This design was run with modified .lib files in place of the original ASAP7 PDK's. Gate delays, capacitances and power were changed (see the excerpt below), so these are not the results of the original ASAP7. The PDK's .lef, .gds and wire RC files are unchanged.

===== config.mk =====
export PLATFORM = asap7
export DESIGN_NAME = svc_rv_bench_mon
export DESIGN_NICKNAME = d
export VERILOG_FILES = /design/src/rtl/svc_rv_bench_mon.sv
export SDC_FILE = /design/constraint.sdc
export NUM_CORES = 1
export LEC_CHECK = 0
export BUFFER_PORTS_ARGS = -buffer_cell BUFx3_ASAP7_75t_R
export CORE_MARGIN = 1.5
export CORE_UTILIZATION = 40
export CORNER = WC
export CTS_BUF_LIST = BUFx8_ASAP7_75t_R
export DETAILED_ROUTE_END_ITERATION = 16
export SLEW_MARGIN = 20
export SYNTH_ARGS = -nofsm -noshare
export SYNTH_HDL_FRONTEND = slang
export SYNTH_SLANG_ARGS = --single-unit
export TNS_END_PERCENT = 30
export WC_NLDM_LIB_FILES = /design/modified/asap7sc7p5t_AO_RVT_SS_nldm_211120.lib /design/modified/asap7sc7p5t_INVBUF_RVT_SS_nldm_220122.lib /design/modified/asap7sc7p5t_OA_RVT_SS_nldm_211120.lib /design/modified/asap7sc7p5t_SIMPLE_RVT_SS_nldm_211120.lib /design/modified/asap7sc7p5t_SEQ_RVT_SS_nldm_220123.lib

===== constraint.sdc =====
# times in ps, capacitances in fF
create_clock -name clk -period 670 [get_ports clk]
set_input_delay 134 -clock clk [delete_from_list [all_inputs] [get_ports clk]]
set_output_delay 134 -clock clk [all_outputs]
set_load 5 [all_outputs]

===== src/rtl/svc_rv_bench_mon.sv =====
// Benchmark lifecycle monitor: MMIO start/stop/exit control, cycle/instret/event
// counters with tear-free LO/HI reads, and a sticky watchdog timeout.
module svc_rv_bench_mon #(
    parameter int NUM_EV          = 4,
    parameter int CNT_W           = 48,
    parameter int WATCHDOG_CYCLES = 100_000_000,
    parameter int WD_W            = 32
) (
    input  logic              clk,
    input  logic              rst_n,
    input  logic              retire,
    input  logic [NUM_EV-1:0] ev,
    input  logic              wr_en,
    input  logic [3:0]        wr_addr,
    input  logic [31:0]       wr_data,
    input  logic              rd_en,
    input  logic [3:0]        rd_addr,
    output logic              rd_valid,
    output logic [31:0]       rd_data,
    output logic              running,
    output logic              done,
    output logic              timeout,
    output logic [7:0]        exit_code
);

    typedef enum logic [1:0] {
        ST_IDLE,
        ST_RUN,
        ST_DONE,
        ST_TIMEOUT
    } state_t;

    localparam logic [3:0]      ADDR_CTRL = 4'd0;
    localparam logic [3:0]      ADDR_EXIT = 4'd1;
    localparam logic [WD_W-1:0] WD_LAST   = WD_W'(WATCHDOG_CYCLES - 1);
    localparam bit              WD_EN     = (WATCHDOG_CYCLES != 0);

    state_t            state, state_nxt;
    logic [WD_W-1:0]   wd_cnt;
    logic [CNT_W-1:0]  cycle_cnt;
    logic [CNT_W-1:0]  instret_cnt;
    logic [CNT_W-1:0]  ev_cnt [NUM_EV];

    logic [31:0]       snap_hi;
    logic [2:0]        snap_idx;
    logic              snap_valid;

    logic              active;
    logic              counting;
    logic              ctrl_wr, exit_wr;
    logic              do_start, do_stop, do_clear;
    logic              wd_fire;
    logic              is_idle;

    logic              sel_valid;
    logic [2:0]        sel_idx;
    logic [63:0]       sel_val;
    logic [31:0]       rd_data_nxt;

    logic              unused_wr_data;
    assign unused_wr_data = ^wr_data[31:8];

    // Writes only take effect while the run is still live (IDLE or RUN).
    assign active   = (state == ST_IDLE) || (state == ST_RUN);
    assign counting = (state == ST_RUN);
    assign ctrl_wr  = wr_en && active && (wr_addr == ADDR_CTRL);
    assign exit_wr  = wr_en && active && (wr_addr == ADDR_EXIT);
    assign do_start = ctrl_wr && wr_data[0];
    assign do_stop  = ctrl_wr && wr_data[1];
    assign do_clear = ctrl_wr && wr_data[2];
    assign wd_fire  = WD_EN && active && (wd_cnt == WD_LAST);

    assign is_idle  = (state == ST_IDLE);
    assign running  = (state == ST_RUN);
    assign done     = (state == ST_DONE);
    assign timeout  = (state == ST_TIMEOUT);

    // NOTE: sequential state uses non-blocking assignments so every flop samples
    // pre-edge values regardless of block ordering.
    always_ff @(posedge clk or negedge rst_n) begin
        if (!rst_n) state <= ST_IDLE;
        else        state <= state_nxt;
    end

    // NOTE: state_nxt is defaulted first so no path leaves it unassigned (no latch).
    always_comb begin
        state_nxt = state;
        unique case (state)
            ST_IDLE: begin
                if (exit_wr)                  state_nxt = ST_DONE;
                else if (wd_fire)             state_nxt = ST_TIMEOUT;
                else if (do_start && !do_stop) state_nxt = ST_RUN;
            end
            ST_RUN: begin
                if (exit_wr)      state_nxt = ST_DONE;
                else if (wd_fire) state_nxt = ST_TIMEOUT;
                else if (do_stop) state_nxt = ST_IDLE;
            end
            default: state_nxt = state;
        endcase
    end

    always_ff @(posedge clk or negedge rst_n) begin
        if (!rst_n)      wd_cnt <= '0;
        else if (active) wd_cnt <= wd_cnt + 1'b1;
    end

    always_ff @(posedge clk or negedge rst_n) begin
        if (!rst_n)       exit_code <= '0;
        else if (exit_wr) exit_code <= wr_data[7:0];
    end

    // Counting keys off the registered state, so the start cycle itself is not
    // counted while the stop cycle is.
    always_ff @(posedge clk or negedge rst_n) begin
        if (!rst_n) begin
            cycle_cnt   <= '0;
            instret_cnt <= '0;
        end else if (do_clear) begin
            cycle_cnt   <= '0;
            instret_cnt <= '0;
        end else if (counting) begin
            cycle_cnt   <= cycle_cnt + 1'b1;
            instret_cnt <= instret_cnt + CNT_W'(retire);
        end
    end

    // NOTE: the event counter array is architecturally visible state, so every
    // entry is reset rather than left as uninitialised storage.
    always_ff @(posedge clk or negedge rst_n) begin
        if (!rst_n) begin
            for (int i = 0; i < NUM_EV; i++) ev_cnt[i] <= '0;
        end else if (do_clear) begin
            for (int i = 0; i < NUM_EV; i++) ev_cnt[i] <= '0;
        end else if (counting) begin
            for (int i = 0; i < NUM_EV; i++) ev_cnt[i] <= ev_cnt[i] + CNT_W'(ev[i]);
        end
    end

    // Counter select: index 0 cycle, 1 instret, 2+i event i; value zero-extended to 64.
    always_comb begin
        sel_valid = 1'b0;
        sel_idx   = '0;
        sel_val   = '0;
        if (rd_addr[3:1] == 3'd1) begin
            sel_valid = 1'b1;
            sel_idx   = 3'd0;
            sel_val   = 64'(cycle_cnt);
        end else if (rd_addr[3:1] == 3'd2) begin
            sel_valid = 1'b1;
            sel_idx   = 3'd1;
            sel_val   = 64'(instret_cnt);
        end else begin
            for (int i = 0; i < NUM_EV; i++) begin
                if (rd_addr[3:1] == 3'(4 + i)) begin
                    sel_valid = 1'b1;
                    sel_idx   = 3'(2 + i);
                    sel_val   = 64'(ev_cnt[i]);
                end
            end
        end
    end

    always_comb begin
        rd_data_nxt = '0;
        if (rd_addr == ADDR_CTRL) begin
            rd_data_nxt = {28'b0, timeout, done, running, is_idle};
        end else if (rd_addr == ADDR_EXIT) begin
            rd_data_nxt = {24'b0, exit_code};
        end else if (sel_valid) begin
            if (!rd_addr[0])                            rd_data_nxt = sel_val[31:0];
            else if (snap_valid && snap_idx == sel_idx) rd_data_nxt = snap_hi;
            else                                        rd_data_nxt = sel_val[63:32];
        end
    end

    always_ff @(posedge clk or negedge rst_n) begin
        if (!rst_n) begin
            rd_valid   <= 1'b0;
            rd_data    <= '0;
            snap_hi    <= '0;
            snap_idx   <= '0;
            snap_valid <= 1'b0;
        end else begin
            rd_valid <= rd_en;
            if (rd_en) begin
                rd_data <= rd_data_nxt;
                if (sel_valid && !rd_addr[0]) begin
                    snap_hi    <= sel_val[63:32];
                    snap_idx   <= sel_idx;
                    snap_valid <= 1'b1;
                end
            end
        end
    end

endmodule


===== asap7_excerpts/config.mk =====
# Excerpt of asap7/config.mk
# The design's config.mk overrides what is set with ?=.
export DONT_USE_CELLS          = *x1p*_ASAP7* *xp*_ASAP7*
export DONT_USE_CELLS          += SDF* ICG*
export PLACE_DENSITY ?= 0.60
export MIN_ROUTING_LAYER       ?= M2
export MIN_CLK_ROUTING_LAYER   ?= M4
export MAX_ROUTING_LAYER       ?= M7

===== asap7_excerpts/tech.lef =====
# Excerpt of asap7/lef/asap7_tech_1x_201209.lef
LAYER M2
  TYPE ROUTING ;
  DIRECTION HORIZONTAL ;
  WIDTH 0.018 ;
  PITCH 0.045 0.036 ;
END M2
LAYER M3
  TYPE ROUTING ;
  DIRECTION VERTICAL ;
  PITCH 0.036 ;
  WIDTH 0.018 ;
END M3
LAYER M4
  TYPE ROUTING ;
  DIRECTION HORIZONTAL ;
  PITCH 0.048 ;
  WIDTH 0.024 ;
END M4
LAYER M5
  TYPE ROUTING ;
  DIRECTION VERTICAL ;
  PITCH 0.048 ;
  WIDTH 0.024 ;
END M5
LAYER M6
  TYPE ROUTING ;
  DIRECTION HORIZONTAL ;
  PITCH 0.064 ;
  WIDTH 0.032 ;
END M6
LAYER M7
  TYPE ROUTING ;
  DIRECTION VERTICAL ;
  PITCH 0.064 ;
  WIDTH 0.032 ;
  TYPE ROUTING ;
  DIRECTION VERTICAL ;
END M7
# Excerpt of asap7/lef/asap7sc7p5t_28_R_1x_220121a.lef
SITE asap7sc7p5t
  CLASS CORE ;
  SIZE 0.054 BY 0.270 ;
END asap7sc7p5t

===== asap7_excerpts/setRC.tcl =====
# Excerpt of asap7/setRC.tcl
# Resistance in kohm and capacitance in fF, per um of wire. Final timing uses extracted values instead.
set_layer_rc -layer M2 -resistance 4.62311E-02 -capacitance 1.84542E-01
set_layer_rc -layer M3 -resistance 3.63251E-02 -capacitance 1.53955E-01
set_layer_rc -layer M4 -resistance 2.03083E-02 -capacitance 1.89434E-01
set_layer_rc -layer M5 -resistance 1.93005E-02 -capacitance 1.71593E-01
set_layer_rc -layer M6 -resistance 1.18619E-02 -capacitance 1.76146E-01
set_layer_rc -layer M7 -resistance 1.25311E-02 -capacitance 1.47030E-01
set_wire_rc -signal -resistance 3.23151E-02 -capacitance 1.73323E-01
set_wire_rc -clock -resistance 5.13971E-02 -capacitance 1.44549E-01

===== asap7_excerpts/modified/cells.lib =====
/* modified .lib (not the original values) */
/* Excerpt of the modified library that the flow read. It holds, for a selection of cell families,
   the type with the most instances after synthesis of run 1. Some cells of the worst setup path
   after layout of run 1 are included. Some of that path's arcs have their delay table, with only
   the index points near the path's slews and loads. Further tables are examples, with their first
   few index points only. Units and nominal conditions, the same in each file, are given once. Other
   cells, attributes and tables are omitted. */
/* /design/modified/asap7sc7p5t_AO_RVT_SS_nldm_211120.lib (modified) */
library (asap7sc7p5t_AO_RVT_SS_nldm_211120) {
  delay_model : table_lookup;
  capacitive_load_unit (1,ff);
  leakage_power_unit : "1pW";
  time_unit : "1ps";
  voltage_unit : "1V";
  input_threshold_pct_fall : 50;
  input_threshold_pct_rise : 50;
  nom_voltage : 0.63;
  output_threshold_pct_fall : 50;
  output_threshold_pct_rise : 50;
  slew_lower_threshold_pct_fall : 10;
  slew_lower_threshold_pct_rise : 10;
  slew_upper_threshold_pct_fall : 90;
  slew_upper_threshold_pct_rise : 90;
  lu_table_template (delay_template_7x7_x1) {
    variable_1 : input_net_transition;
    variable_2 : total_output_net_capacitance;
  }
  cell (AO21x1_ASAP7_75t_R) {
    area : 0.08748;
    leakage_power () {
      value : 1053.08;
    }
    pin (Y) {
      direction : output;
      function : "(A1 * A2) + (B)";
      max_capacitance : 46.08;
      timing () {
        related_pin : "A1";
        timing_sense : positive_unate;
        timing_type : combinational;
        cell_rise (delay_template_7x7_x1) {
          index_1 ("5, 10");
          index_2 ("0.72, 1.44, 2.88");
          values ( \
            "22.8133, 27.6678, 36.6117", \
            "23.9807, 28.8381, 37.7807" \
          );
        }
      }
    }
    pin (A1) {
      direction : input;
      capacitance : 0.509361;
    }
    pin (A2) {
      direction : input;
      capacitance : 0.522969;
    }
    pin (B) {
      direction : input;
      capacitance : 0.52385;
    }
  }
}
/* /design/modified/asap7sc7p5t_INVBUF_RVT_SS_nldm_220122.lib (modified) */
library (asap7sc7p5t_INVBUF_RVT_SS_nldm_211120) {
  lu_table_template (delay_template_7x7_x1) {
    variable_1 : input_net_transition;
    variable_2 : total_output_net_capacitance;
  }
  cell (BUFx2_ASAP7_75t_R) {
    area : 0.0729;
    leakage_power () {
      value : 1301.27;
    }
    pin (Y) {
      direction : output;
      function : "A";
      max_capacitance : 92.16;
    }
    pin (A) {
      direction : input;
      capacitance : 0.44572;
    }
  }
  cell (BUFx3_ASAP7_75t_R) {
    area : 0.08748;
    pin (Y) {
      direction : output;
      function : "A";
      max_capacitance : 92.16;
      timing () {
        related_pin : "A";
        timing_sense : positive_unate;
        timing_type : combinational;
        cell_fall (delay_template_7x7_x1) {
          index_1 ("20, 40, 80");
          index_2 ("1.44, 2.88, 5.76");
          values ( \
            "25.5734, 28.4549, 33.2608", \
            "31.4833, 34.3428, 39.1669", \
            "40.4888, 43.6225, 48.6578" \
          );
        }
      }
    }
    pin (A) {
      direction : input;
      capacitance : 0.517182;
    }
  }
  cell (INVx1_ASAP7_75t_R) {
    area : 0.04374;
    leakage_power () {
      value : 664.729;
    }
    pin (Y) {
      direction : output;
      function : "!A";
      max_capacitance : 46.08;
      timing () {
        related_pin : "A";
        timing_sense : negative_unate;
        timing_type : combinational;
        cell_rise (delay_template_7x7_x1) {
          index_1 ("5, 10, 20");
          index_2 ("0.72, 1.44");
          values ( \
            "8.44563, 12.4298", \
            "9.94968, 13.9613", \
            "12.9285, 17.0245" \
          );
        }
      }
    }
    pin (A) {
      direction : input;
      capacitance : 0.405136;
    }
  }
}
/* /design/modified/asap7sc7p5t_OA_RVT_SS_nldm_211120.lib (modified) */
library (asap7sc7p5t_OA_RVT_SS_nldm_211120) {
  lu_table_template (delay_template_7x7_x1) {
    variable_1 : input_net_transition;
    variable_2 : total_output_net_capacitance;
  }
  cell (OA22x2_ASAP7_75t_R) {
    area : 0.1458;
    leakage_power () {
      value : 1354.61;
    }
    pin (Y) {
      direction : output;
      function : "(A1 * B1) + (A1 * B2) + (A2 * B1) + (A2 * B2)";
      max_capacitance : 92.16;
    }
    pin (A1) {
      direction : input;
      capacitance : 0.485289;
    }
    pin (A2) {
      direction : input;
      capacitance : 0.521913;
    }
    pin (B1) {
      direction : input;
      capacitance : 0.44232;
    }
    pin (B2) {
      direction : input;
      capacitance : 0.492806;
    }
  }
  cell (OAI21x1_ASAP7_75t_R) {
    area : 0.11664;
    pin (Y) {
      direction : output;
      function : "(!A1 * !A2) + (!B)";
      max_capacitance : 46.08;
      timing () {
        related_pin : "A2";
        timing_sense : negative_unate;
        timing_type : combinational;
        cell_rise (delay_template_7x7_x1) {
          index_1 ("5, 10, 20");
          index_2 ("0.72, 1.44, 2.88");
          values ( \
            "10.212, 13.3534, 19.5856", \
            "11.1338, 14.277, 20.5339", \
            "12.8608, 16.0195, 22.2491" \
          );
        }
      }
    }
    pin (A1) {
      direction : input;
      capacitance : 0.98711;
    }
    pin (A2) {
      direction : input;
      capacitance : 0.839392;
    }
    pin (B) {
      direction : input;
      capacitance : 1.12086;
    }
  }
}
/* /design/modified/asap7sc7p5t_SIMPLE_RVT_SS_nldm_211120.lib (modified) */
library (asap7sc7p5t_SIMPLE_RVT_SS_nldm_211120) {
  lu_table_template (delay_template_7x7_x1) {
    variable_1 : input_net_transition;
    variable_2 : total_output_net_capacitance;
  }
  power_lut_template (power_template_7x7_x1) {
    variable_1 : input_transition_time;
    variable_2 : total_output_net_capacitance;
  }
  cell (AND2x2_ASAP7_75t_R) {
    area : 0.08748;
    leakage_power () {
      value : 2416.55;
    }
    pin (Y) {
      direction : output;
      function : "(A * B)";
      max_capacitance : 92.16;
    }
    pin (A) {
      direction : input;
      capacitance : 0.402746;
    }
    pin (B) {
      direction : input;
      capacitance : 0.441349;
    }
  }
  cell (AND3x1_ASAP7_75t_R) {
    area : 0.08748;
    pin (Y) {
      direction : output;
      function : "(A * B * C)";
      max_capacitance : 46.08;
      timing () {
        related_pin : "C";
        timing_sense : positive_unate;
        timing_type : combinational;
        cell_rise (delay_template_7x7_x1) {
          index_1 ("5, 10, 20, 40");
          index_2 ("0.72, 1.44");
          values ( \
            "31.0921, 36.46", \
            "32.1959, 37.5625", \
            "34.0871, 39.4289", \
            "37.5228, 42.8853" \
          );
        }
      }
    }
    pin (A) {
      direction : input;
      capacitance : 0.493801;
    }
    pin (B) {
      direction : input;
      capacitance : 0.46002;
    }
    pin (C) {
      direction : input;
      capacitance : 0.459309;
    }
  }
  cell (NAND2x1_ASAP7_75t_R) {
    area : 0.08748;
    leakage_power () {
      value : 601.741;
    }
    pin (Y) {
      direction : output;
      function : "(!A) + (!B)";
      max_capacitance : 46.08;
      timing () {
        related_pin : "A";
        timing_sense : negative_unate;
        timing_type : combinational;
        cell_rise (delay_template_7x7_x1) {
          index_1 ("5, 10");
          index_2 ("0.72, 1.44, 2.88");
          values ( \
            "11.775, 15.5087, 22.8188", \
            "13.0684, 16.8342, 24.1746" \
          );
        }
      }
    }
    pin (A) {
      direction : input;
      capacitance : 0.647429;
    }
    pin (B) {
      direction : input;
      capacitance : 0.647111;
    }
  }
  cell (NOR2x1_ASAP7_75t_R) {
    area : 0.08748;
    leakage_power () {
      value : 730.366;
    }
    pin (Y) {
      direction : output;
      function : "(!A * !B)";
      max_capacitance : 46.08;
      timing () {
        related_pin : "A";
        timing_sense : negative_unate;
        timing_type : combinational;
        cell_rise (delay_template_7x7_x1) {
          index_1 ("5, 10, 20");
          index_2 ("0.72, 1.44, 2.88");
          values ( \
            "16.3153, 21.7559, 32.5184", \
            "18.2249, 23.7058, 34.5125", \
            "21.5306, 27.0525, 37.925" \
          );
        }
      }
    }
    pin (A) {
      direction : input;
      capacitance : 0.761566;
    }
    pin (B) {
      direction : input;
      capacitance : 0.77408;
    }
  }
  cell (OR2x2_ASAP7_75t_R) {
    area : 0.08748;
    pin (Y) {
      direction : output;
      function : "(A) + (B)";
      max_capacitance : 92.16;
      timing () {
        related_pin : "B";
        timing_sense : positive_unate;
        timing_type : combinational;
        cell_fall (delay_template_7x7_x1) {
          index_1 ("20, 40, 80");
          index_2 ("1.44, 2.88");
          values ( \
            "49.2695, 55.9171", \
            "57.196, 63.791", \
            "69.7629, 76.653" \
          );
        }
      }
    }
    pin (A) {
      direction : input;
      capacitance : 0.463573;
    }
    pin (B) {
      direction : input;
      capacitance : 0.477085;
    }
  }
  cell (OR3x1_ASAP7_75t_R) {
    area : 0.08748;
    leakage_power () {
      value : 829.201;
    }
    pin (Y) {
      direction : output;
      function : "(A) + (B) + (C)";
      max_capacitance : 46.08;
      internal_power () {
        related_pin : "C";
        rise_power (power_template_7x7_x1) {
          index_1 ("5, 10, 20");
          index_2 ("0.72, 1.44, 2.88");
          values ( \
            "0.0629984, 0.065258, 0.0670403", \
            "0.0617392, 0.0639995, 0.0659018", \
            "0.0586511, 0.0605537, 0.0625592" \
          );
        }
      }
    }
    pin (A) {
      direction : input;
      capacitance : 0.538195;
    }
    pin (B) {
      direction : input;
      capacitance : 0.500685;
    }
    pin (C) {
      direction : input;
      capacitance : 0.501196;
    }
  }
  cell (TIEHIx1_ASAP7_75t_R) {
    area : 0.04374;
    leakage_power () {
      value : 0.654542;
    }
    pin (H) {
      direction : output;
      function : "1";
    }
  }
  cell (XOR2x2_ASAP7_75t_R) {
    area : 0.16038;
    leakage_power () {
      value : 1810.34;
    }
    pin (Y) {
      direction : output;
      function : "(A * !B) + (!A * B)";
      max_capacitance : 92.16;
      timing () {
        related_pin : "A";
        timing_sense : positive_unate;
        timing_type : combinational;
        when : "!B";
        cell_rise (delay_template_7x7_x1) {
          index_1 ("5, 10, 20");
          index_2 ("1.44, 2.88, 5.76");
          values ( \
            "25.5933, 30.3238, 38.4745", \
            "26.7218, 31.4422, 39.5871", \
            "28.6659, 33.3861, 41.5179" \
          );
        }
      }
      internal_power () {
        related_pin : "B";
        when : "!A";
        rise_power (power_template_7x7_x1) {
          index_1 ("5, 10");
          index_2 ("1.44, 2.88, 5.76");
          values ( \
            "0.118968, 0.122607, 0.126697", \
            "0.118238, 0.12173, 0.125853" \
          );
        }
      }
    }
    pin (A) {
      direction : input;
      capacitance : 0.669331;
    }
    pin (B) {
      direction : input;
      capacitance : 0.711913;
    }
  }
}
/* /design/modified/asap7sc7p5t_SEQ_RVT_SS_nldm_220123.lib (modified) */
library (asap7sc7p5t_SEQ_RVT_SS_nldm_220123) {
  lu_table_template (delay_template_7x7) {
    variable_1 : input_net_transition;
    variable_2 : total_output_net_capacitance;
  }
  power_lut_template (passive_power_template_7x1) {
    variable_1 : input_transition_time;
  }
  cell (DFFASRHQNx1_ASAP7_75t_R) {
    area : 0.37908;
    leakage_power () {
      value : 2042.24;
    }
    pin (QN) {
      direction : output;
      function : "IQN";
      max_capacitance : 46.08;
      timing () {
        related_pin : "CLK";
        timing_sense : non_unate;
        timing_type : rising_edge;
        cell_fall (delay_template_7x7) {
          index_1 ("10, 20, 40");
          index_2 ("1.44, 2.88");
          values ( \
            "85.143, 98.3475", \
            "88.5636, 101.773", \
            "94.9846, 108.203" \
          );
        }
      }
    }
    pin (CLK) {
      direction : input;
      capacitance : 0.381904;
      internal_power () {
        when : "(!D * !RESETN * !SETN * !QN)";
        rise_power (passive_power_template_7x1) {
          index_1 ("5, 10");
          values ( \
            "0.176182, 0.174878" \
          );
        }
      }
    }
    pin (D) {
      direction : input;
      capacitance : 0.464474;
    }
    pin (RESETN) {
      direction : input;
      capacitance : 0.619542;
    }
    pin (SETN) {
      direction : input;
      capacitance : 0.903241;
    }
    ff (IQN,IQNN) {
      clear : "!SETN";
      clocked_on : "CLK";
      next_state : "!D";
      preset : "!RESETN";
    }
  }
}

# results with the modified .lib
; The excerpt's cells in the synthesized netlist of run 1
[synth_cell_usage]
columns = cell_type, n, area_um2
row1 = DFFASRHQNx1, 383, 145.188
row2 = OR3x1, 247, 21.608
row3 = XOR2x2, 193, 30.953
row4 = AND2x2, 191, 16.709
row5 = BUFx2, 134, 9.769
row6 = AND3x1, 133, 11.635
row7 = OA22x2, 84, 12.247
row8 = INVx1, 79, 3.455
row9 = OAI21x1, 77, 8.981
row10 = NAND2x1, 64, 5.599
row11 = OR2x2, 59, 5.161
row12 = AO21x1, 38, 3.324
row13 = NOR2x1, 28, 2.449
row14 = BUFx3, 1, 0.087
row15 = TIEHIx1, 1, 0.044
row16 = other types (20), 372, 44.848
row17 = all cells, 2084, 322.058

; Slew, load and delay along the final worst setup path of run 1
; Extracted parasitics: loads include the wires, and delays are computed at the effective capacitance, not at the whole load.
[layout_launch]
path_kind = register to register
launch_clock_arrival_ps = 105.9
[layout_path_arcs]
columns = cell_type, arc, edge_in_out, input_wire_delay_ps, input_transition_ps, fanout, load_cap_fF, arc_delay_ps, t_out_ps
row1 = DFFASRHQNx1, CLK->QN, rise->fall, 0.0, 17.9, 2, 1.51, 88.4, 194.2
row2 = OR4x1, D->Y, fall->fall, 0.2, 42.2, 2, 1.66, 90.1, 284.6
row3 = OR3x1, C->Y, fall->fall, 0.2, 41.3, 4, 3.25, 84.4, 369.2
row4 = OR2x2, B->Y, fall->fall, 0.8, 57.8, 2, 1.40, 62.6, 432.5
row5 = OR5x1, E->Y, fall->fall, 0.1, 23.1, 2, 3.58, 122.6, 555.1
row6 = OR4x1, A->Y, fall->fall, 1.2, 73.6, 1, 0.75, 83.7, 640.0
row7 = BUFx3, A->Y, fall->fall, 0.1, 29.8, 5, 4.32, 33.3, 673.3
row8 = BUFx3, A->Y, fall->fall, 1.3, 20.2, 1, 0.89, 24.5, 699.2
row9 = OAI21x1, A2->Y, fall->rise, 0.1, 9.1, 1, 0.51, 10.1, 709.3
row10 = AND3x1, C->Y, rise->rise, 0.0, 17.9, 1, 0.62, 33.0, 742.3
[layout_capture]
arrival_ps = 742.3
required_ps = 742.6
path_slack_ps = 0.3

# results with the modified .lib
==> summary.txt, run 1 <==
Die
  • Row Count: 104
  • Initial Util: 0.405
  • Die X: 31.4 um
  • Die area: 984 um^2
  • I/O pin cnt: 93
  • Core Area: 796 um^2
  • Die height: 31.4 um

Worst setup path
  • Crit Path Category: reg2reg
  • CP endpoint kind: register
  • CP required: 743 ps
  • Reg2Reg Setup Slack: 0.3 ps
  • CP startpoint kind: register
  • R2R depth: 9
  • FF-to-FF End: cycle_cnt[41]
  • Worst EP arrival: 742 ps
  • Worst-path fanout max: 5
  • Reg2reg start: cycle_cnt[4]

STA
  • Fmax: 1.49 GHz
  • Worst-Margin Slew: 216 ps
  • Final Hold Fails: 0
  • Final Critical Period: 670 ps
  • Hold slack final: 29.0 ps
  • Final period utilization: 1.00
  • Unrepaired setup endpoints after global routing: yes
  • Final setup fails: 0
  • Final worst slack: 0.285 ps
  • Final Max Tran Viols: 0
  • Clk_skew: 10.4 ps
  • Setup TNS: 0 ps
  • Relative slew slack: 0.325

Routing
  • Final WL: 8350 um
  • Number of DRC markers in iteration 0: 662
  • DR pass1 iterations: 4
  • WL M4: 771 um
  • ANT nets after route: 0
  • Vias: 23800
  • M3 Routed Length: 4240 um
  • DRC Markers: 0
  • Wire length on M2: 3090 um
  • Wire per inst: 2.78 um
  • Vias per cell: 7.94

Global route
  • Grt ovf: 0
  • GRT Overall Usage: 0.0988
  • Pin count of the biggest net entering global routing: 132
  • Global-route wire length before repair: 12400 um
  • Vias in the first global route: 21100

Synth
  • Post-synthesis average cell area: 0.155 um^2
  • Count leader, synth: DFFASRHQNx1
  • Yosys reg bits: 383
  • Simple-Gate Fraction of Synth Area: 0.270
  • Synth area leaders: DFFASRHQNx1, XOR2x2, OR3x1
  • Asr flop ratio synth: 1.00
  • Largest family of logic cells by synthesized area: simple AND/OR/NAND/NOR gates
  • Top cells by count, synth: DFFASRHQNx1, OR3x1, XOR2x2, AND2x2, OR4x1
  • Ys Warns: 1
  • Main synth FF type: DFFASRHQNx1
  • Post-synthesis adder-cell area fraction: 0
  • Netlist Area Pre-Place: 322 um^2
  • Unique cell type count in the Yosys netlist: 35
  • Xor/xnor share of the synthesized area: 0.103
  • Synth area leader: DFFASRHQNx1
  • Yosys top cell area share: 0.451
  • Post-synthesis compound-gate area fraction: 0.134
  • Sequential area share after synthesis: 0.451
  • Cells after synthesis: 2084

Pwr
  • Power density cells: 2360 nW/um^2
  • Leak: 2530 nW
  • Design Power: 895 uW
  • VDD IR max: 1190 uV

Place
  • RePlAce Congestion: 0.598
  • DP Area: 365 um^2
  • I/O Buffers: 68
  • Detailed placement HPWL: 6030 um
  • Placed cell count: 2897
  • Place WS: -32.6 ps

Clocking
  • Total CTS buffers: 53
  • Hold-fix buffers at CTS: 0
  • CTS H-Tree Depth: 2
  • Max Buffers Root-to-Sink: 3
  • Worst-Skew Late Latency: 107 ps
  • CTS Root Cell: BUFx8
  • TritonCTS clock tree: built
  • CTS resizes: 0
  • CTS clk-pin slew, worst paths: 18 ps
  • Clk sink count: 383

Hold path
  • HP Class: in2async

Cells and area
  • Final Cell Area: 379 um^2
  • Nets: 2745
  • Number of antenna diodes: 0
  • Fraction of layout cells with a size suffix above 1: 0.359
  • Area Growth Syn to Fin: 17.6%
  • Finished Layout Cells: 3000
  • Fillers: 4051
  • Final Util: 0.476

Outcome
  • Status: complete, no violations

Flow run
  • Max-cap check violation count: 0
==> how the worst max path moves through the flow <==
stage                              start         endpoint  slack (ps)  cells past startpoint
after floorplan              ev_cnt[158]      ev_cnt[188]         -20                      8
after global placement        wr_addr[3]    cycle_cnt[41]         -32                     11
after detailed placement      wr_addr[3]    cycle_cnt[41]         -33                     11
after CTS                    ev_cnt[157]      ev_cnt[188]           7                      8
after global routing      instret_cnt[3]  instret_cnt[42]          -8                      8
final                       cycle_cnt[4]    cycle_cnt[41]         0.3                      9
==> power breakdown <==
part           internal, mW  switching, mW
sequential            0.350         0.0277
combinational        0.0644         0.0918
clock                 0.169          0.189
==> layout make-up <==
class / count / area [um^2] / share of cell area
Tie cell: 383 / 16.8 / 0.0442
Sequential cell: 383 / 145 / 0.383
Timing Repair Buffer: 311 / 29.9 / 0.0789
Tap cell: 261 / 7.61 / 0.0201
Clock inverter: 45 / 3.11 / 0.00820
Inverter: 79 / 3.46 / 0.00913
Clock buffer: 53 / 9.27 / 0.0245
Multi-Input combinational cell: 1485 / 163 / 0.432
==> cells by family after synthesis <==
kind of cell	count (synthesis)
and+or+nand+nor	942
xor gates and xnor gates	207
AOI/OAI and AO/OA	336
buffers and inverters	215
DFF	383
other	1
==> layer usage <==
metal / GRT usage / up-vias / share of wire
M1: - / 8348 / -
M2: 0.233 / 13800 / 0.37
M3: 0.206 / 1436 / 0.51
M4: 0.0209 / 205 / 0.092
M5: 0.0211 / 4 / 0.030
M6: 0 / 0 / 0.00036
M7: 0 / - / 0
==> cells in the final DEF, fill, tap and decap left out, types with 2 or more instances in the layout <==
cell type and n:
XNOR2x2 14, AND3x1 133, OA21x2 23, AND4x1 10, OR5x1 66, AOI21x1 15, OA22x2 84, AND2x2 191
OR4x1 135, AO21x1 38, BUFx24 2, NOR2x1 28, BUFx3 277, OAI22x1 74, TIEHIx1 383, INVx2 19
INVx1 95, DFFASRHQNx1 383, NOR3x1 2, OAI21x1 77, AO222x2 4, AND3x2 2, OR2x2 59, OA222x2 9
OA211x2 8, OR3x1 246, BUFx8 53, AO221x1 3, NAND2x1 64, XOR2x2 193, BUFx6f 31, INVx3 7
==> timing repair <==
action                                 CTS  global route
pin swaps                               11             3
setup endpoints to repair               12             7
endpoints found under the hold margin    0             0
setup buffers                            1             2
==> critical path: stages (launching register included) <==
cell	delay, ps
DFFASRHQNx1	88
OR4x1	90
OR3x1	84
OR2x2	63
OR5x1	123
OR4x1	84
BUFx3	33
BUFx3	25
OAI21x1	10
AND3x1	33
==> sequential cells by signal, summed over array words and instances, names as in the netlist, 2 cells and up <==
signal	flops
instret_cnt	48
cycle_cnt	48
exit_code	8
snap_idx	3
ev_cnt	192
state	2
wd_cnt	32
snap_hi	16
rd_data	32
(Power assumes the default switching activity.)
==> inputs of run 2 (changes only) <==
- clock period: 670 -> 850 ps (I/O delays scaled with it)
# results with the modified .lib
==> run 2 against run 1 <==
Compared with the run above: cell count shrank 6.5%; largest cell class unchanged; first-iteration DRC count shrank 5.4%; clock-buffer cell count is 1 higher; worst setup slack better by 70 ps; power is 22% lower.
==> summary.txt, run 2 (synthesized netlist as in run 1, its figures left out) <==
Outcome
  • Status: complete, no violations (unchanged)

Worst setup path
  • Crit path to: ev_cnt[188] (was cycle_cnt[41])
  • Largest stage delay on the critical path: 132 ps (was 123 ps)
  • CP required: 943 ps (was 743 ps)
  • Worst-path fanout max: 7 (was 5)
  • Crit Path Category: reg2reg (unchanged)
  • Slowest cell on the critical path: OR5x2 (was OR5x1)
  • FF-to-FF End: ev_cnt[188] (was cycle_cnt[41])
  • Worst EP arrival: 873 ps (was 742 ps)
  • CP startpoint kind: register (unchanged)
  • CP endpoint kind: register (unchanged)
  • Delay-heaviest family, CP: simple AND/OR/NAND/NOR gates (unchanged)
  • Worst path bufs/invs: 0 (was 2)
  • Worst path cell trace: OR5x2 -> OR4x1 -> OR2x6 -> OR5x1 -> OR4x1 -> OR3x1 -> AND3x2 (was OR4x1 -> OR3x1 -> OR2x2 -> OR5x1 -> OR4x1 -> BUFx3 -> BUFx3 -> OAI21x1 -> AND3x1)
  • CP dominant cell by count: OR4x1
  • Crit path launch: ev_cnt[158] (was cycle_cnt[4])
  • Reg2reg start: ev_cnt[158] (was cycle_cnt[4])
  • R2R depth: 7 (was 9)
  • Crit path depth: 7 (was 9)
  • Reg2Reg Setup Slack: 70 ps (was 0.3 ps)

Die
  • Die X: 31.4 um (unchanged)
  • I/O pin cnt: 93 (unchanged)
  • Die area: 984 um^2 (unchanged)
  • Die height: 31.4 um (unchanged)
  • Row Count: 104 (unchanged)
  • Core Area: 796 um^2 (unchanged)
  • Initial Util: 0.405 (unchanged)

Pwr
  • VDD IR max: 935 uV (was 1190 uV)
  • Leak: 2250 nW (was 2530 nW)
  • Power density cells: 1940 nW/um^2 (was 2360 nW/um^2)
  • Design Power: 702 uW (was 895 uW)

Routing
  • Wire per inst: 2.87 um (was 2.78 um)
  • Vias: 22900 (was 23800)
  • Final WL: 8060 um (was 8350 um)
  • DRC Markers: 0 (unchanged)
  • ANT nets after route: 0 (unchanged)
  • Number of DRC markers in iteration 0: 626 (was 662)
  • Vias per cell: 8.18 (was 7.94)
  • DR pass1 iterations: 6 (was 4)

STA
  • Final Hold Fails: 0 (unchanged)
  • Unrepaired setup endpoints after global routing: no (was yes)
  • Final Max Tran Viols: 0 (unchanged)
  • Relative slew slack: 0.253 (was 0.325)
  • Fmax: 1.28 GHz (was 1.49 GHz)
  • Final Critical Period: 780 ps (was 670 ps)
  • Final setup fails: 0 (unchanged)
  • Final period utilization: 0.917 (was 1.00)
  • Setup TNS: 0 ps (unchanged)
  • Clk_skew: 8.67 ps (was 10.4 ps)
  • Worst-Margin Slew: 239 ps (was 216 ps)

Place
  • RePlAce Congestion: 0.575 (was 0.598)
  • I/O Buffers: 68 (unchanged)
  • Detailed placement HPWL: 5810 um (was 6030 um)

Clocking
  • Total CTS buffers: 54 (was 53)
  • CTS clk-pin slew, worst paths: 18 ps (about the same)
  • Worst-Skew Late Latency: 106 ps (was 107 ps)
  • Post-CTS Setup Bufs: 0 (was 1)
  • CTS H-Tree Depth: 2 (unchanged)
  • CTS resizes: 0 (unchanged)
  • Hold-fix buffers at CTS: 0 (unchanged)
  • Max Buffers Root-to-Sink: 3 (unchanged)
  • TritonCTS clock tree: built (unchanged)
  • Clk sink count: 383 (unchanged)
  • CTS Root Cell: BUFx8 (unchanged)

Cells and area
  • Nets: 2553 (was 2745)
  • Top Registers: ev_cnt: 192 flops, cycle_cnt: 48 flops, instret_cnt: 48 flops (unchanged)
  • Biggest register: ev_cnt (unchanged)
  • Fraction of layout cells with a size suffix above 1: 0.309 (was 0.359)
  • Fillers: 4029 (was 4051)
  • Number of antenna diodes: 0 (unchanged)
  • Commonest non-fill, non-tap cells in the layout: DFFASRHQNx1, TIEHIx1, OR3x1 (was DFFASRHQNx1, TIEHIx1, BUFx3)
  • Area Growth Syn to Fin: 12.1% (was 17.6%)
  • Max reg flops: 192 (unchanged)

Global route
  • GRT Overall Usage: 0.0948 (was 0.0988)
  • Pin count of the biggest net entering global routing: 107 (was 132)
  • Vias in the first global route: 20200 (was 21100)
  • Grt ovf: 0 (unchanged)
  • Global-route wire length before repair: 11900 um (was 12400 um)

Flow run
  • Max-cap check violation count: 0 (unchanged)

Hold path
  • HP Class: in2async (unchanged)
-- run 2: report_power, final --
part           internal [mW]  total, mW  switching (mW)  leakage [nW]
sequential             0.276      0.305          0.0283           450
clock                  0.136      0.285           0.149           157
combinational         0.0464      0.112          0.0642          1650
total                  0.458      0.702           0.241          2250
-- run 2: layer usage --
metal  wire length, um  vias up  global-route usage
M6                   0        0                   0
M5                 198        0              0.0184
M2                2980    13300               0.224
M7                   0        -                   0
M4                 720      168              0.0155
M3                4160     1455               0.202
M1                   -     7961                   -
-- run 2: worst min path at each step --
| stage | slack, ps | to | from | depth (start not counted) |
|---|---|---|---|---|
| final | 64 | rd_data[23] | rst_n | 1 |
| after global routing | 55 | rd_data[31] | rst_n | 1 |
| after CTS | 60 | rd_data[22] | rst_n | 1 |
| after detailed placement | 68 | snap_valid | snap_valid | 1 |
| after global placement | 69 | rd_data[16] | rd_data[16] | 1 |
| after floorplan | 66 | snap_valid | snap_valid | 1 |
-- run 2: layout make-up --
class	count	area, um^2	area share
clock buffers	54	9.45	0.0262
clock inverters	42	2.89	0.00799
inverters	79	3.46	0.00957
multi-input cells	1485	163	0.452
flip-flops and latches	383	145	0.402
well taps	261	7.61	0.0211
tie cells	383	16.8	0.0464
repair buffers	118	12.5	0.0345
-- run 2: through the flow --
step | cells | cell area, um^2 | utilization | setup WS (ps) | hold WS [ps]
global route | 2805 | 361 | 0.454 | 56.3 | 54.8
global placement | 2703 | 347 | 0.436 | 42.9 | 68.8
finish | 2805 | 361 | 0.454 | 70.3 | 64.1
CTS | 2799 | 359 | 0.451 | 73.6 | 60.2
floorplan | 2466 | 339 | - | 125 | 65.5
detailed placement | 2703 | 347 | 0.436 | 40.8 | 67.9
==> inputs of run 3 (changes only) <==
==> constraint.sdc (replaced) <==
# times in ps, capacitances in fF
create_clock -name clk -period 850 [get_ports clk]
set_input_delay 127.5 -clock clk [delete_from_list [all_inputs] [get_ports clk]]
set_output_delay 127.5 -clock clk [all_outputs]
set_load 5 [all_outputs]
# results with the modified .lib
==> run 3 against run 2 <==
Compared with the run above: worst hold slack lost 39 ps; die area stayed put; clock-buffer cell count fell by 1; global-route usage barely moved; combinational power barely moved; worst setup slack gained 18 ps; sequential share of layout area is 0.25 points higher; cell count shrank 0.25%; sequential power about the same; critical path type unchanged; critical path depth stayed put.
==> summary.txt, run 3 (synthesized netlist as in run 1, its figures left out) <==
Pwr
  • Reg power frac: 0.438 (was 0.434)
  • Power density cells: 1940 nW/um^2 (about the same)
  • Switching Share: 0.345 (was 0.344)
  • Clock power share: 0.402 (was 0.406)
  • VDD IR max: 881 uV (was 935 uV)
  • Gate power share: 0.160 (about the same)
  • P_sw: 240 uW (was 241 uW)
  • Leak: 2210 nW (was 2250 nW)
  • Design Power: 696 uW (was 702 uW)
  • Pint: 454 uW (was 458 uW)

Die
  • Row Count: 104 (unchanged)
  • Die area: 984 um^2 (unchanged)
  • Initial Util: 0.405 (unchanged)
  • Die X: 31.4 um (unchanged)
  • Die height: 31.4 um (unchanged)
  • Core Area: 796 um^2 (unchanged)
  • I/O pin cnt: 93 (unchanged)

Worst setup path
  • Crit Path Category: reg2reg (unchanged)
  • CP startpoint kind: register (unchanged)
  • Worst path cell trace: OR4x1 -> OR5x1 -> OR3x1 -> OR5x1 -> OR5x1 -> XOR2x2 -> AND2x2 (was OR5x2 -> OR4x1 -> OR2x6 -> OR5x1 -> OR4x1 -> OR3x1 -> AND3x2)
  • CP required: 922 ps (was 943 ps)
  • Largest stage delay on the critical path: 134 ps (was 132 ps)
  • Worst-path fanout max: 7 (unchanged)
  • Worst EP arrival: 834 ps (was 873 ps)
  • CP dominant cell by count: OR5x1 (was OR4x1)
  • Slowest cell on the critical path: OR5x1 (was OR5x2)
  • CP endpoint kind: register (unchanged)

Cells and area
  • Final Util: 0.451 (was 0.454)
  • Final Cell Area: 359 um^2 (was 361 um^2)
  • Top Registers: ev_cnt: 192 flops, cycle_cnt: 48 flops, instret_cnt: 48 flops (unchanged)
  • Biggest register: ev_cnt (unchanged)
  • Fraction of layout cells with a size suffix above 1: 0.308 (was 0.309)
  • Max reg flops: 192 (unchanged)
  • Commonest non-fill, non-tap cells in the layout: DFFASRHQNx1, TIEHIx1, OR3x1 (unchanged)
  • Number of antenna diodes: 0 (unchanged)
  • Nets: 2545 (was 2553)
  • Area Growth Syn to Fin: 11.4% (was 12.1%)
  • Finished Layout Cells: 2798 (was 2805)

Place
  • Place WS: 81.7 ps (was 40.8 ps)
  • I/O Buffers: 68 (unchanged)
  • Detailed placement HPWL: 5750 um (was 5810 um)
  • Placed cell count: 2702 (was 2703)
  • DP Area: 347 um^2 (about the same)
  • RePlAce Congestion: 0.585 (was 0.575)

Routing
  • Vias: 23000 (was 22900)
  • Vias per cell: 8.22 (was 8.18)
  • Number of DRC markers in iteration 0: 646 (was 626)
  • DRC Markers: 0 (unchanged)
  • DR pass1 iterations: 4 (was 6)
  • Final WL: 8060 um (about the same)
  • Wire per inst: 2.88 um (was 2.87 um)
  • ANT nets after route: 0 (unchanged)

Clocking
  • TritonCTS clock tree: built (unchanged)
  • Max Buffers Root-to-Sink: 3 (unchanged)
  • Total CTS buffers: 53 (was 54)
  • Clk sink count: 383 (unchanged)
  • Worst-Skew Late Latency: 106 ps (about the same)
  • Hold-fix buffers at CTS: 0 (unchanged)
  • Post-CTS Setup Bufs: 0 (unchanged)
  • CTS Root Cell: BUFx8 (unchanged)
  • CTS H-Tree Depth: 2 (unchanged)
  • CTS clk-pin slew, worst paths: 17 ps (was 18 ps)
  • CTS resizes: 0 (unchanged)

STA
  • Fmax: 1.31 GHz (was 1.28 GHz)
  • Relative slew slack: 0.230 (was 0.253)
  • Worst-Margin Slew: 246 ps (was 239 ps)
  • Final Critical Period: 762 ps (was 780 ps)
  • Final period utilization: 0.897 (was 0.917)
  • Unrepaired setup endpoints after global routing: no (unchanged)
  • Clk_skew: 9.51 ps (was 8.67 ps)
  • Setup TNS: 0 ps (unchanged)
  • Final Max Tran Viols: 0 (unchanged)
  • Final worst slack: 88.0 ps (was 70.3 ps)
  • Final setup fails: 0 (unchanged)
  • Hold slack final: 24.8 ps (was 64.1 ps)
  • Final Hold Fails: 0 (unchanged)

Global route
  • Global-route wire length before repair: 12000 um (was 11900 um)
  • GRT Overall Usage: 0.0951 (was 0.0948)
  • Grt ovf: 0 (unchanged)
  • Pin count of the biggest net entering global routing: 116 (was 107)
  • Vias in the first global route: 20100 (was 20200)

Flow run
  • Max-cap check violation count: 0 (unchanged)

Hold path
  • HP Class: in2async (unchanged)

Outcome
  • Status: complete, no violations (unchanged)
[run 3: cell types whose count changed in the layout (fill, tap and decap cells not counted), sizes merged]
cell,delta
INV,+1
BUF,-8
[run 3: layout make-up]
class / instances / area [um^2]
Clock buffer: 53 / 9.27
Clock inverter: 43 / 2.78
Fill cell: 3995 / 437
Inverter: 79 / 3.46
Multi-Input combinational cell: 1485 / 163
Sequential cell: 383 / 145
Tap cell: 261 / 7.61
Tie cell: 383 / 16.8
Timing Repair Buffer: 111 / 10.5
[run 3: path summary, 6_finish.rpt]
| kind | startpoint | end | cells after the start | slack (ps) |
|---|---|---|---|---|
| max | instret_cnt[3] | instret_cnt[34] | 7 | 88 |
| min | rst_n | rd_data[26] | 1 | 25 |
| max reg2reg | instret_cnt[3] | instret_cnt[34] | 7 | 88 |
| min reg2reg | rd_data[28] | rd_data[28] | 1 | 70 |
| max in group asynchronous | rst_n | snap_hi[14] | 2 | 638 |
| min in group clk | rd_en | rd_valid | 1 | 39 |
[run 3: worst max-delay path: cells and delay by family, from the launching register on]
family / cells / cell delay, ps
and+or+nand+nor: 6 / 567
xor gates and xnor gates: 1 / 43
DFF: 1 / 118
[run 3: power by group through the flow]
stage	combinational, mW	sequential, mW	clock, mW
2_1_floorplan	0.0879	0.299	0
3_3_place_gp	0.109	0.308	0
3_5_place_dp	0.111	0.308	0
4_1_cts	0.111	0.304	0.284
5_1_grt	0.118	0.306	0.300
6_report	0.111	0.305	0.280
[run 3: metal layers]
metal  part of all wire  GRT usage  routed length, um
M2                 0.37      0.228               3020
M3                 0.51      0.197               4090
M4                0.092     0.0193                745
M5                0.026     0.0180                206
M6                    0          0                  0
M7                    0          0                  0
